<file path="config.mk">
export PLATFORM = asap7
export DESIGN_NAME = pipe_hazard_ctrl
export DESIGN_NICKNAME = d
export VERILOG_FILES = /design/src/rtl/pipe_hazard_ctrl.sv
export SDC_FILE = /design/constraint.sdc
export NUM_CORES = 1
export LEC_CHECK = 0
export BUFFER_PORTS_ARGS = -buffer_cell BUFx2_ASAP7_75t_R
export CAP_MARGIN = 40
export CELL_PAD_IN_SITES_DETAIL_PLACEMENT = 0
export CELL_PAD_IN_SITES_GLOBAL_PLACEMENT = 1
export CORE_MARGIN = 0.75
export CORE_UTILIZATION = 29
export CORNER = WC
export CTS_CLUSTER_SIZE = 16
export DETAILED_ROUTE_END_ITERATION = 16
export PLACE_DENSITY = 0.6
export SLEW_MARGIN = 20
export SYNTH_ARGS = -nofsm -noshare
export SYNTH_HDL_FRONTEND = slang
export SYNTH_SLANG_ARGS = --single-unit
</file>
<file path="constraint.sdc">
# times in ps, capacitances in fF
create_clock -name clock -period 1430 [get_ports clock]
set_input_delay 429 -clock clock [delete_from_list [all_inputs] [get_ports clock]]
set_output_delay 429 -clock clock [all_outputs]
set_load 0.5 [all_outputs]
</file>
<file path="src/rtl/pipe_hazard_ctrl.sv">
// Hazard and sequencing control beside decode: forwarding selects,
// load-use and mult/div stalls, IF/ID flush and a stall counter.
module pipe_hazard_ctrl #(
    parameter int MD_TIMEOUT = 64,
    parameter int CNT_W      = 32
) (
    input  logic             clock,
    input  logic             resetn,
    input  logic [4:0]       drs,
    input  logic [4:0]       drt,
    input  logic             duse_rs,
    input  logic             duse_rt,
    input  logic [4:0]       ern,
    input  logic             ewreg,
    input  logic             em2reg,
    input  logic [4:0]       mrn,
    input  logic             mwreg,
    input  logic             mm2reg,
    input  logic             dbranch_taken,
    input  logic             dmd_start,
    input  logic             mdu_done,
    output logic [1:0]       fwda,
    output logic [1:0]       fwdb,
    output logic             wpcir,
    output logic             dbubble,
    output logic             iflush,
    output logic             mdu_go,
    output logic             md_timeout,
    output logic [CNT_W-1:0] stall_cnt
);

    localparam int WC_W = $clog2(MD_TIMEOUT) + 1;
    localparam logic [WC_W-1:0] WC_LAST = WC_W'(MD_TIMEOUT - 1);

    typedef enum logic {
        RUN,
        MD_WAIT
    } state_t;

    state_t          state;
    state_t          nstate;
    logic [WC_W-1:0] wcnt;
    logic            wc_clr;
    logic            wc_inc;
    logic            tmo_set;
    logic            lu;

    function automatic logic [1:0] fwd_sel(
        input logic [4:0] src,
        input logic [4:0] e_rn,
        input logic       e_wreg,
        input logic       e_m2reg,
        input logic [4:0] m_rn,
        input logic       m_wreg,
        input logic       m_m2reg
    );
        logic [1:0] sel;
        sel = 2'b00;
        if (e_wreg && !e_m2reg && e_rn != 5'd0 && e_rn == src) begin
            sel = 2'b01;
        end else if (m_wreg && m_rn != 5'd0 && m_rn == src) begin
            sel = m_m2reg ? 2'b11 : 2'b10;
        end
        return sel;
    endfunction

    assign fwda = fwd_sel(drs, ern, ewreg, em2reg, mrn, mwreg, mm2reg);
    assign fwdb = fwd_sel(drt, ern, ewreg, em2reg, mrn, mwreg, mm2reg);

    assign lu = ewreg && em2reg && ern != 5'd0 &&
                ((duse_rs && drs == ern) || (duse_rt && drt == ern));

    always_comb begin
        nstate  = state;
        wpcir   = 1'b1;
        dbubble = 1'b0;
        mdu_go  = 1'b0;
        wc_clr  = 1'b0;
        wc_inc  = 1'b0;
        tmo_set = 1'b0;
        unique case (state)
            RUN: begin
                // A pending load-use takes precedence; the MDU launch waits a cycle.
                if (lu) begin
                    wpcir   = 1'b0;
                    dbubble = 1'b1;
                end else if (dmd_start) begin
                    mdu_go  = 1'b1;
                    wpcir   = 1'b0;
                    dbubble = 1'b1;
                    wc_clr  = 1'b1;
                    nstate  = MD_WAIT;
                end
            end
            MD_WAIT: begin
                if (mdu_done) begin
                    nstate = RUN;
                end else if (wcnt == WC_LAST) begin
                    tmo_set = 1'b1;
                    nstate  = RUN;
                end else begin
                    wpcir   = 1'b0;
                    dbubble = 1'b1;
                    wc_inc  = 1'b1;
                end
            end
            default: nstate = RUN;
        endcase
    end

    assign iflush = dbranch_taken & wpcir;

    always_ff @(posedge clock or negedge resetn) begin
        if (!resetn) begin
            state      <= RUN;
            wcnt       <= '0;
            md_timeout <= 1'b0;
            stall_cnt  <= '0;
        end else begin
            state <= nstate;
            if (wc_clr) begin
                wcnt <= '0;
            end else if (wc_inc) begin
                wcnt <= wcnt + 1'b1;
            end
            if (tmo_set) begin
                md_timeout <= 1'b1;
            end
            if (!wpcir && stall_cnt != '1) begin
                stall_cnt <= stall_cnt + 1'b1;
            end
        end
    end

endmodule

</file>
==> key figures, run 1 <==
Setup path
  – Critical setup path kind: in2out
  – CP endpoint kind: primary output
  – Largest fanout on the critical path: 9
  – Critical Path Source Type: input pin
  – Worst endpoint required time: 1001 ps
  – Arrival time worst endpoint: 760 ps

Drt
  – M2 Wirelength: 353 um
  – Violation count after the first detailed-routing iteration: 46
  – Sum of routed wire length over all layers: 860 um
  – Sum of M3 wire segment lengths after detailed routing: 425 um
  – Detailed-route DRC error count: 0
  – Mean number of vias per cell: 6.09
  – Count of nets left with antenna violations after detail routing: 0
  – Avg WL per Cell: 1.78 um
  – WL M4: 60 um
  – Pre-Repair DR Iteration Count: 2
  – Vias post-DR: 2,947

Power and ir drop
  – Power density over the cells: 1290 nW/um^2
  – Clock power frac: 25.8%
  – Static leakage power: 531 nW
  – Internal Power: 0.0429 mW
  – Relative contribution of sequential cells to total power: 44.8%
  – Sw frac: 32.3%
  – Reported net switching power: 0.0207 mW
  – Combinational Power Share: 29.4%
  – Power, Total: 0.0642 mW
  – Worst VDD drop: 0.398 mV

Yosys
  – Post-synthesis average cell area: 0.139 um^2
  – Leading post-synthesis cells by instance count: INVx1 (48), DFFASRHQNx1 (41), XNOR2x2 (28)
  – Post-Syn Instances: 289
  – Post-synthesis async set-or-reset flop share: 100%
  – Compound-gate portion of the synthesized area: 17.4%
  – Biggest area consumer among synthesized cells: DFFASRHQNx1
  – Post-Syn Area: 40.3 um^2
  – Cell types with the largest area share after synthesis: DFFASRHQNx1 (39%), XNOR2x2 (11%), INVx1 (5.2%)
  – Adder and majority gate portion of the synthesized area: 0%
  – Library cells used by synthesis: 34
  – Sequential-to-total area share from yosys stat: 38.6%
  – Most used flip-flop cell after synthesis: DFFASRHQNx1
  – Xor/xnor cell area share of the yosys netlist: 14.5%
  – Area share of the largest cell type after synthesis: 38.6%
  – Dominant combinational cell family by area after synthesis: simple AND/OR/NAND/NOR gates
  – YS warnings: 1
  – Number of synthesized register bits: 41
  – Simple-gate share of the synthesized area: 22.1%
  – Cell with the most instances after synthesis: INVx1

Timing
  – Setup violators final: 0
  – Top achievable clock speed: 0.841 GHz
  – RSZ-0062 raised after global routing: false
  – Final hold violation count: 0
  – Final number of max-transition violations: 0
  – Slew Limit Headroom: 37.6%
  – Tightest Pin Transition: 200 ps
  – Final worst clock skew: 6.24 ps
  – Crit share post-route: 83.2%
  – Final period demand of the worst path: 1189 ps
  – Aggregate negative setup slack: 0 ps

Floorplan
  – Total Die Area: 177 um^2
  – Die width: 13.3 um
  – Floorplan die height: 13.3 um
  – Initial standard-cell utilization of the core: 29.5%
  – Count of standard-cell rows: 43
  – Core Footprint: 137 um^2
  – Ports: 72

Placed design
  – HPWL after DPL: 666 um
  – Number of buffers added on ports: 71
  – Routability congestion estimate: 0.512

Clocking
  – Maximum number of buffers from clock root to sink: 2
  – CTS H-Tree Depth: 2
  – Clock root buffer: BUFx4
  – # resized after CTS: 0
  – Number of buffers inserted to repair setup after CTS: 0
  – TritonCTS buffer count: 5
  – CTS sink count: 41
  – Clock latency on the worst-skew pair: 83 ps
  – TritonCTS clock tree: done
  – CTS hold repair buffers: 0
  – Clk pin slew, worst setup/hold paths: 37 ps

Layout
  – Area added between synthesis and finish: 23.7%
  – Number of inserted filler cells in the final layout: 686
  – Share of final-layout standard cells stronger than drive strength 1: 38.9%
  – Final net count: 428
  – Antenna Cells: 0

Hold path
  – Type of the worst min-delay path: reg2reg

GRT
  – Global router's overall resource usage: 6.16%
  – Number of global-route vias before repair: 2,848
  – Maximum number of pins on one net before global-route repair: 29
  – Wire length of the first global-routing pass: 1410 um
  – Remaining global-route overflow: 0

Job
  – Total of max-cap violations: 0

Run status
  – Status: finished, final reports clean
## sequential cells by signal, summed over array words and instances, names as in the netlist
name,cells
wcnt,7
stall_cnt,32
state,1
md_timeout,1
## stage by stage
stage	setup WS [ps]	utilization [%]	instances	cell area (um^2)	hold slack, ps
after floorplan	307	-	329	42.1	78.5
after global placement	240	35.9	476	49.0	82.4
after detailed placement	242	35.9	476	49.0	81.6
after CTS	240	36.5	484	49.8	81.4
after global routing	229	36.5	484	49.8	83.0
final	241	36.5	484	49.8	81.4
## path summary, 6_finish.rpt
path | start | end | slack [ps] | depth (start not counted)
worst max-delay path | ern[1] | mdu_go | 241 | 8
worst min-delay path | md_timeout | md_timeout | 81 | 1
worst max register to register | stall_cnt[3] | stall_cnt[16] | 868 | 6
worst min register to register | md_timeout | md_timeout | 81 | 1
max in group asynchronous | resetn | wcnt[0] | 919 | 2
min in group asynchronous | resetn | stall_cnt[12] | 347 | 1
## power by group through the flow
| stage | combinational [mW] | sequential, mW | clock, mW |
|---|---|---|---|
| 2_1_floorplan | 0.0132 | 0.0289 | 0 |
| 4_1_cts | 0.0191 | 0.0288 | 0.0169 |
| 6_report | 0.0188 | 0.0287 | 0.0166 |
| 5_1_grt | 0.0201 | 0.0291 | 0.0179 |
| 3_3_place_gp | 0.0190 | 0.0294 | 0 |
| 3_5_place_dp | 0.0191 | 0.0294 | 0 |
## cells in the final DEF, fill, tap and decap left out, types with 2 or more instances in the layout
cell / n
BUFx2: 74
INVx1: 48
DFFASRHQNx1: 41
TIEHIx1: 41
XNOR2x2: 28
AND3x1: 14
AO21x1: 14
OR4x1: 14
OA211x2: 14
NAND2x1: 11
OR3x1: 11
NOR2x1: 10
AND2x2: 8
OR2x2: 7
AOI211x1: 7
OA21x2: 6
XNOR2x1: 6
OR5x1: 5
AOI21x1: 5
BUFx4: 5
AND4x1: 4
OAI21x1: 4
AOI22x1: 3
XOR2x2: 2
OR2x4: 2
NOR3x1: 2
OR4x2: 2
## critical path, stage by stage
cell and delay, ps:
BUFx2 32, XNOR2x2 46, AND3x1 40, AND4x1 59
OR2x2 37, AO21x1 59, INVx1 24, BUFx2 32
## kinds of logic after synthesis
family | Yosys count
simple gates | 93
compound gates | 58
flops | 41
buf+inv | 60
other cells | 1
xor+xnor | 36
## metal layers
metal	GRT usage, %	share of wire, %	vias up
M2	13.6	41	1639
M6	0	0	0
M7	0	0	-
M5	1.49	2.3	0
M3	12.6	49	127
M4	2.43	7.0	31
M1	-	-	1150
## final cells by class
cell class	instances	area (um^2)	share of cell area, %
multi-input combinational	187	21.8	43.6
sequential	41	15.5	31.2
timing repair buffer	73	5.32	10.7
tap	86	2.51	5.03
inverter	48	2.10	4.21
tie	41	1.79	3.60
clock buffer	7	0.758	1.52
clock inverter	1	0.0729	0.146
Power figures use the tool's default switching activity.
==> inputs of run 2 (changes only) <==
- PLACE_DENSITY: 0.6 -> 0.62
- clock period: 1430 -> 1050 ps (I/O delays scaled with it)
==> run 2 against run 1 <==
Against the previous run: largest power group unchanged; non-clock buffer count rose by 2; clock power rose by 58%; first-iteration DRC count rose by 4.3%; combinational power rose by 37%; clock-buffer cell count did not move; critical path depth did not move; via count rose by 1.1%; total power rose by 42%; sequential power rose by 36%; global-route usage barely moved.
==> key figures, run 2 (synthesis gave the netlist of run 1 again) <==
Setup path
  – Crit-path leading delay family: simple AND/OR/NAND/NOR gates (unchanged)
  – Cell with the most instances on the worst path: BUFx2 (unchanged)
  – CP endpoint kind: primary output (unchanged)
  – R2R depth: 6 (unchanged)
  – CP max stage delay: 60 ps (was 59 ps)
  – Critical Path Source Type: input pin (unchanged)
  – Largest fanout on the critical path: 4 (was 9)
  – Endpoint of the worst setup timing path: mdu_go (unchanged)
  – Crit path launch: ern[1] (unchanged)
  – Critical setup path kind: in2out (unchanged)
  – Buffers & Inverters on Critical Path: 3 (unchanged)
  – Worst endpoint required time: 735 ps (was 1001 ps)
  – Crit-path slowest cell: AND4x1 (was AO21x1)
  – Register-to-register setup slack: 490 ps (was 868 ps)
  – Arrival time worst endpoint: 604 ps (was 760 ps)
  – Start of the worst register-to-register path: stall_cnt[3] (unchanged)
  – Ordered list of cells on the worst path: BUFx2 -> XNOR2x2 -> AND3x1 -> AND4x1 -> OR2x2 -> AO21x1 -> INVx1 -> BUFx2 (unchanged)
  – Levels on crit path: 8 (unchanged)
  – Destination of the worst register-to-register timing path: stall_cnt[16] (unchanged)

Clocking
  – Clock latency on the worst-skew pair: 85 ps (was 83 ps)
  – Number of buffers inserted to repair setup after CTS: 0 (unchanged)
  – Maximum number of buffers from clock root to sink: 2 (unchanged)
  – TritonCTS clock tree: done (unchanged)
  – Clk pin slew, worst setup/hold paths: 38 ps (was 37 ps)
  – CTS H-Tree Depth: 2 (unchanged)
  – CTS sink count: 41 (unchanged)
  – # resized after CTS: 0 (unchanged)
  – TritonCTS buffer count: 5 (unchanged)
  – CTS hold repair buffers: 0 (unchanged)
  – Clock root buffer: BUFx4 (unchanged)

Drt
  – Detailed-route DRC error count: 0 (unchanged)
  – Mean number of vias per cell: 6.13 (was 6.09)
  – Sum of routed wire length over all layers: 861 um (was 860 um)
  – Vias post-DR: 2,980 (was 2,947)
  – M2 Wirelength: 343 um (was 353 um)
  – Avg WL per Cell: 1.77 um (was 1.78 um)
  – Count of nets left with antenna violations after detail routing: 0 (unchanged)
  – WL M4: 73 um (was 60 um)
  – Violation count after the first detailed-routing iteration: 48 (was 46)
  – Sum of M3 wire segment lengths after detailed routing: 423 um (was 425 um)
  – Pre-Repair DR Iteration Count: 4 (was 2)

Timing
  – Aggregate negative setup slack: 0 ps (unchanged)
  – Minimum setup slack in the final design: 131 ps (was 241 ps)
  – Setup violators final: 0 (unchanged)
  – Final number of max-transition violations: 0 (unchanged)
  – Tightest Pin Transition: 213 ps (was 200 ps)
  – Crit share post-route: 87.6%
  – Slew Limit Headroom: 33.5% (was 37.6%)
  – Hold Slack: 82.8 ps (was 81.4 ps)
  – Top achievable clock speed: 1.09 GHz
  – Final period demand of the worst path: 919 ps
  – Final worst clock skew: 6.50 ps (was 6.24 ps)
  – Final hold violation count: 0 (unchanged)
  – RSZ-0062 raised after global routing: false (unchanged)

Floorplan
  – Total Die Area: 177 um^2 (unchanged)
  – Initial standard-cell utilization of the core: 29.5% (unchanged)
  – Die width: 13.3 um (unchanged)
  – Floorplan die height: 13.3 um (unchanged)
  – Count of standard-cell rows: 43 (unchanged)
  – Ports: 72 (unchanged)
  – Core Footprint: 137 um^2 (unchanged)

GRT
  – Global router's overall resource usage: 6.19% (was 6.16%)
  – Maximum number of pins on one net before global-route repair: 32 (was 29)
  – Remaining global-route overflow: 0 (unchanged)
  – Number of global-route vias before repair: 2,983 (was 2,848)
  – Wire length of the first global-routing pass: 1420 um (was 1410 um)

Layout
  – Final net count: 430 (was 428)
  – Number of inserted filler cells in the final layout: 717 (was 686)
  – Number of flip-flops in the largest register: 32 (unchanged)
  – Most frequent cells in the layout: BUFx2 (75), INVx1 (48), DFFASRHQNx1 (41), TIEHIx1 (41), XNOR2x2 (28) (was BUFx2 (74), INVx1 (48), DFFASRHQNx1 (41), TIEHIx1 (41), XNOR2x2 (28))
  – Final non-filler cell area: 50.2 um^2 (was 49.8 um^2)
  – Antenna Cells: 0 (unchanged)
  – Biggest register: stall_cnt (unchanged)
  – Most common library cell in the layout ignoring fill and taps: BUFx2 (unchanged)
  – Share of final-layout standard cells stronger than drive strength 1: 39.3% (was 38.9%)
  – Area added between synthesis and finish: 24.4% (was 23.7%)
  – Top flop regs: stall_cnt x32, wcnt x7 (unchanged)

Placed design
  – Number of buffers added on ports: 71 (unchanged)
  – Placement-stage cell area: 49.2 um^2 (was 49.0 um^2)
  – Worst-case setup slack after placement: 130 ps (was 242 ps)
  – Routability congestion estimate: 0.528 (was 0.512)
  – HPWL after DPL: 663 um (was 666 um)

Power and ir drop
  – Power, Total: 0.0910 mW (was 0.0642 mW)
  – Power density over the cells: 1810 nW/um^2 (was 1290 nW/um^2)
  – Static leakage power: 538 nW (was 531 nW)
  – Worst VDD drop: 0.507 mV (was 0.398 mV)

Job
  – Total of max-cap violations: 0 (unchanged)

Hold path
  – Type of the worst min-delay path: reg2reg (unchanged)
  – Startpoint of the lowest-slack hold path: md_timeout (unchanged)

Run status
  – Status: finished, final reports clean (unchanged)
-- run 2: stage by stage --
step | utilization [%] | cells
floorplan | - | 329
global placement | 36.0 | 478
detailed placement | 36.0 | 478
CTS | 36.7 | 486
global route | 36.7 | 486
finish | 36.7 | 486
-- run 2: metal layers --
metal	part of all wire [%]	track usage, %	vias to the layer above
M3	49	12.8	139
M4	8.5	2.65	36
M1	-	-	1153
M2	40	13.1	1652
M7	0	0	-
M6	0	0	0
M5	2.6	1.65	0
-- run 2: report_power, final --
group | internal (mW) | leakage [nW] | switching [mW] | total (mW)
combinational | 0.0141 | 415 | 0.0112 | 0.0258
clock | 0.0134 | 18.2 | 0.0128 | 0.0262
sequential | 0.0342 | 104 | 0.00477 | 0.0391
total | 0.0617 | 538 | 0.0288 | 0.0910
-- run 2: cell type report --
type | count | area, um^2 | share of cell area [%]
tap | 86 | 2.51 | 5.00
sequential | 41 | 15.5 | 31.0
tie | 41 | 1.79 | 3.57
timing repair buffer | 75 | 5.47 | 10.9
clock buffer | 7 | 0.919 | 1.83
clock inverter | 1 | 0.0875 | 0.174
multi-input combinational | 187 | 21.8 | 43.4
inverter | 48 | 2.10 | 4.18
-- run 2: worst min-delay path by stage --
stage,end,slack [ps],cells after the start
6_report,md_timeout,83,1
2_1_floorplan,md_timeout,79,1
4_1_cts,md_timeout,84,1
3_3_place_gp,md_timeout,82,1
5_1_grt,md_timeout,89,1
3_5_place_dp,md_timeout,84,1
-- run 2: worst reg2reg max path, stage by stage (launching register included) --
cell and delay, ps:
DFFASRHQNx1 119, OR5x2 107, NOR3x1 35, AND4x1 106, NOR2x1 51, OA211x2 70
XNOR2x2 44
==> inputs of run 3 (changes only) <==
- CELL_PAD_IN_SITES_DETAIL_PLACEMENT: 0 -> 1
- CELL_PAD_IN_SITES_GLOBAL_PLACEMENT: 1 -> 2
- PLACE_DENSITY: 0.62 -> 0.73
==> run 3 against run 2 <==
Against the previous run: register-to-register slack got worse by 8 ps; worst hold slack improved by 2.2 ps; total power fell by 3.8%; via count rose by 1.6%; clock-buffer cell count fell by 1; clock power fell by 15%; non-clock buffer count did not move; critical path type unchanged; critical endpoint unchanged.
==> key figures, run 3 (synthesis gave the netlist of run 1 again) <==
Layout
  – Final Non-Filler Cells: 486 (unchanged)
  – Final net count: 430 (unchanged)
  – Area added between synthesis and finish: 24.0% (was 24.4%)
  – Antenna Cells: 0 (unchanged)
  – Top flop regs: stall_cnt x32, wcnt x7 (unchanged)
  – Share of final-layout standard cells stronger than drive strength 1: 39.3% (unchanged)
  – Biggest register: stall_cnt (unchanged)
  – Most frequent cells in the layout: BUFx2 (75), INVx1 (48), DFFASRHQNx1 (41), TIEHIx1 (41), XNOR2x2 (28) (unchanged)
  – Final Core Density: 36.6% (was 36.7%)
  – Most common library cell in the layout ignoring fill and taps: BUFx2 (unchanged)
  – Number of flip-flops in the largest register: 32 (unchanged)

Setup path
  – Largest fanout on the critical path: 4 (unchanged)
  – Start of the worst register-to-register path: stall_cnt[3] (unchanged)
  – Worst endpoint required time: 735 ps (about the same)
  – Register-to-register setup slack: 483 ps (was 490 ps)
  – R2R depth: 6 (unchanged)
  – Critical Path Source Type: input pin (unchanged)
  – Arrival time worst endpoint: 606 ps (was 604 ps)
  – Destination of the worst register-to-register timing path: stall_cnt[16] (unchanged)
  – CP endpoint kind: primary output (unchanged)
  – Critical setup path kind: in2out (unchanged)

GRT
  – Wire length of the first global-routing pass: 1490 um (was 1420 um)
  – Number of global-route vias before repair: 3,093 (was 2,983)
  – Global router's overall resource usage: 6.48% (was 6.19%)
  – Remaining global-route overflow: 0 (unchanged)
  – Maximum number of pins on one net before global-route repair: 29 (was 32)

Placed design
  – HPWL after DPL: 707 um (was 663 um)
  – Routability congestion estimate: 0.511 (was 0.528)
  – Placed cell count: 478 (unchanged)
  – Number of buffers added on ports: 71 (unchanged)

Clocking
  – TritonCTS buffer count: 5 (unchanged)
  – CTS sink count: 41 (unchanged)
  – Clock latency on the worst-skew pair: 83 ps (was 85 ps)
  – Clock root buffer: BUFx4 (unchanged)
  – # resized after CTS: 0 (unchanged)
  – Clk pin slew, worst setup/hold paths: 35 ps (was 38 ps)
  – TritonCTS clock tree: done (unchanged)
  – Number of buffers inserted to repair setup after CTS: 0 (unchanged)
  – CTS H-Tree Depth: 2 (unchanged)
  – CTS hold repair buffers: 0 (unchanged)
  – Maximum number of buffers from clock root to sink: 2 (unchanged)

Timing
  – Tightest Pin Transition: 196 ps (was 213 ps)
  – RSZ-0062 raised after global routing: false (unchanged)
  – Aggregate negative setup slack: 0 ps (unchanged)
  – Final number of max-transition violations: 0 (unchanged)
  – Top achievable clock speed: 1.09 GHz (about the same)
  – Final worst clock skew: 6.23 ps (was 6.50 ps)
  – Hold Slack: 85.0 ps (was 82.8 ps)
  – Setup violators final: 0 (unchanged)
  – Crit share post-route: 87.7% (was 87.6%)
  – Slew Limit Headroom: 38.7% (was 33.5%)
  – Final period demand of the worst path: 921 ps (was 919 ps)
  – Final hold violation count: 0 (unchanged)

Floorplan
  – Total Die Area: 177 um^2 (unchanged)
  – Ports: 72 (unchanged)
  – Die width: 13.3 um (unchanged)
  – Count of standard-cell rows: 43 (unchanged)
  – Core Footprint: 137 um^2 (unchanged)
  – Floorplan die height: 13.3 um (unchanged)
  – Initial standard-cell utilization of the core: 29.5% (unchanged)

Run status
  – Status: finished, final reports clean (unchanged)

Job
  – Total of max-cap violations: 0 (unchanged)

Drt
  – Pre-Repair DR Iteration Count: 3 (was 4)
  – Vias post-DR: 3,027 (was 2,980)
  – Sum of routed wire length over all layers: 898 um (was 861 um)
  – Violation count after the first detailed-routing iteration: 39 (was 48)
  – Detailed-route DRC error count: 0 (unchanged)
  – Mean number of vias per cell: 6.23 (was 6.13)
  – Count of nets left with antenna violations after detail routing: 0 (unchanged)
  – Avg WL per Cell: 1.85 um (was 1.77 um)

Power and ir drop
  – Power density over the cells: 1750 nW/um^2 (was 1810 nW/um^2)
  – Worst VDD drop: 0.437 mV (was 0.507 mV)
  – Power, Total: 0.0875 mW (was 0.0910 mW)
  – Static leakage power: 534 nW (was 538 nW)

Hold path
  – Startpoint of the lowest-slack hold path: md_timeout (unchanged)
  – Worst hold path depth: 1 (unchanged)
  – Endpoint, Worst Hold: md_timeout (unchanged)
  – Type of the worst min-delay path: reg2reg (unchanged)
==> run 3: area by class of cell <==
type / instances / area (um^2)
multi-input combinational: 187 / 21.8
clock inverter: 2 / 0.160
fill: 840 / 86.7
timing repair buffer: 75 / 5.47
tie: 41 / 1.79
clock buffer: 6 / 0.685
sequential: 41 / 15.5
inverter: 48 / 2.10
tap: 86 / 2.51
==> run 3: where the power goes <==
| group | internal (mW) | switching (mW) | leakage, nW |
|---|---|---|---|
| clock network | 0.00994 | 0.0125 | 14.0 |
| logic | 0.0141 | 0.0114 | 415 |
| registers | 0.0342 | 0.00484 | 104 |
==> run 3: worst max-delay path by stage <==
| stage | from | to | slack (ps) |
|---|---|---|---|
| after detailed placement | ern[1] | mdu_go | 125 |
| after CTS | ern[1] | mdu_go | 125 |
| after floorplan | ern[1] | dbubble | 155 |
| final | ern[1] | mdu_go | 129 |
| after global routing | ern[1] | mdu_go | 113 |
| after global placement | ern[1] | mdu_go | 125 |
==> run 3: critical path: stages <==
cell	delay [ps]
BUFx2	32
XNOR2x2	45
AND3x1	40
AND4x1	59
OR2x2	38
AO21x1	33
INVx1	15
BUFx2	28
==> run 3: metrics by stage <==
step,area [um^2],setup slack (ps)
4_1_cts,50.0,125
3_3_place_gp,49.2,125
3_5_place_dp,49.2,125
5_1_grt,50.0,113
2_1_floorplan,42.1,155
6_report,50.0,129
==> run 3: metal layers <==
metal  routed length [um]  up-vias  share of wire [%]  global-route usage [%]
M7                      0        -                  0                       0
M6                      0        0                  0                       0
M5                     20        0                2.2                    1.30
M4                     65       32                7.2                    2.54
M3                    465      139                 52                    13.9
M2                    346     1701                 39                    13.7
M1                      -     1155                  -                       -
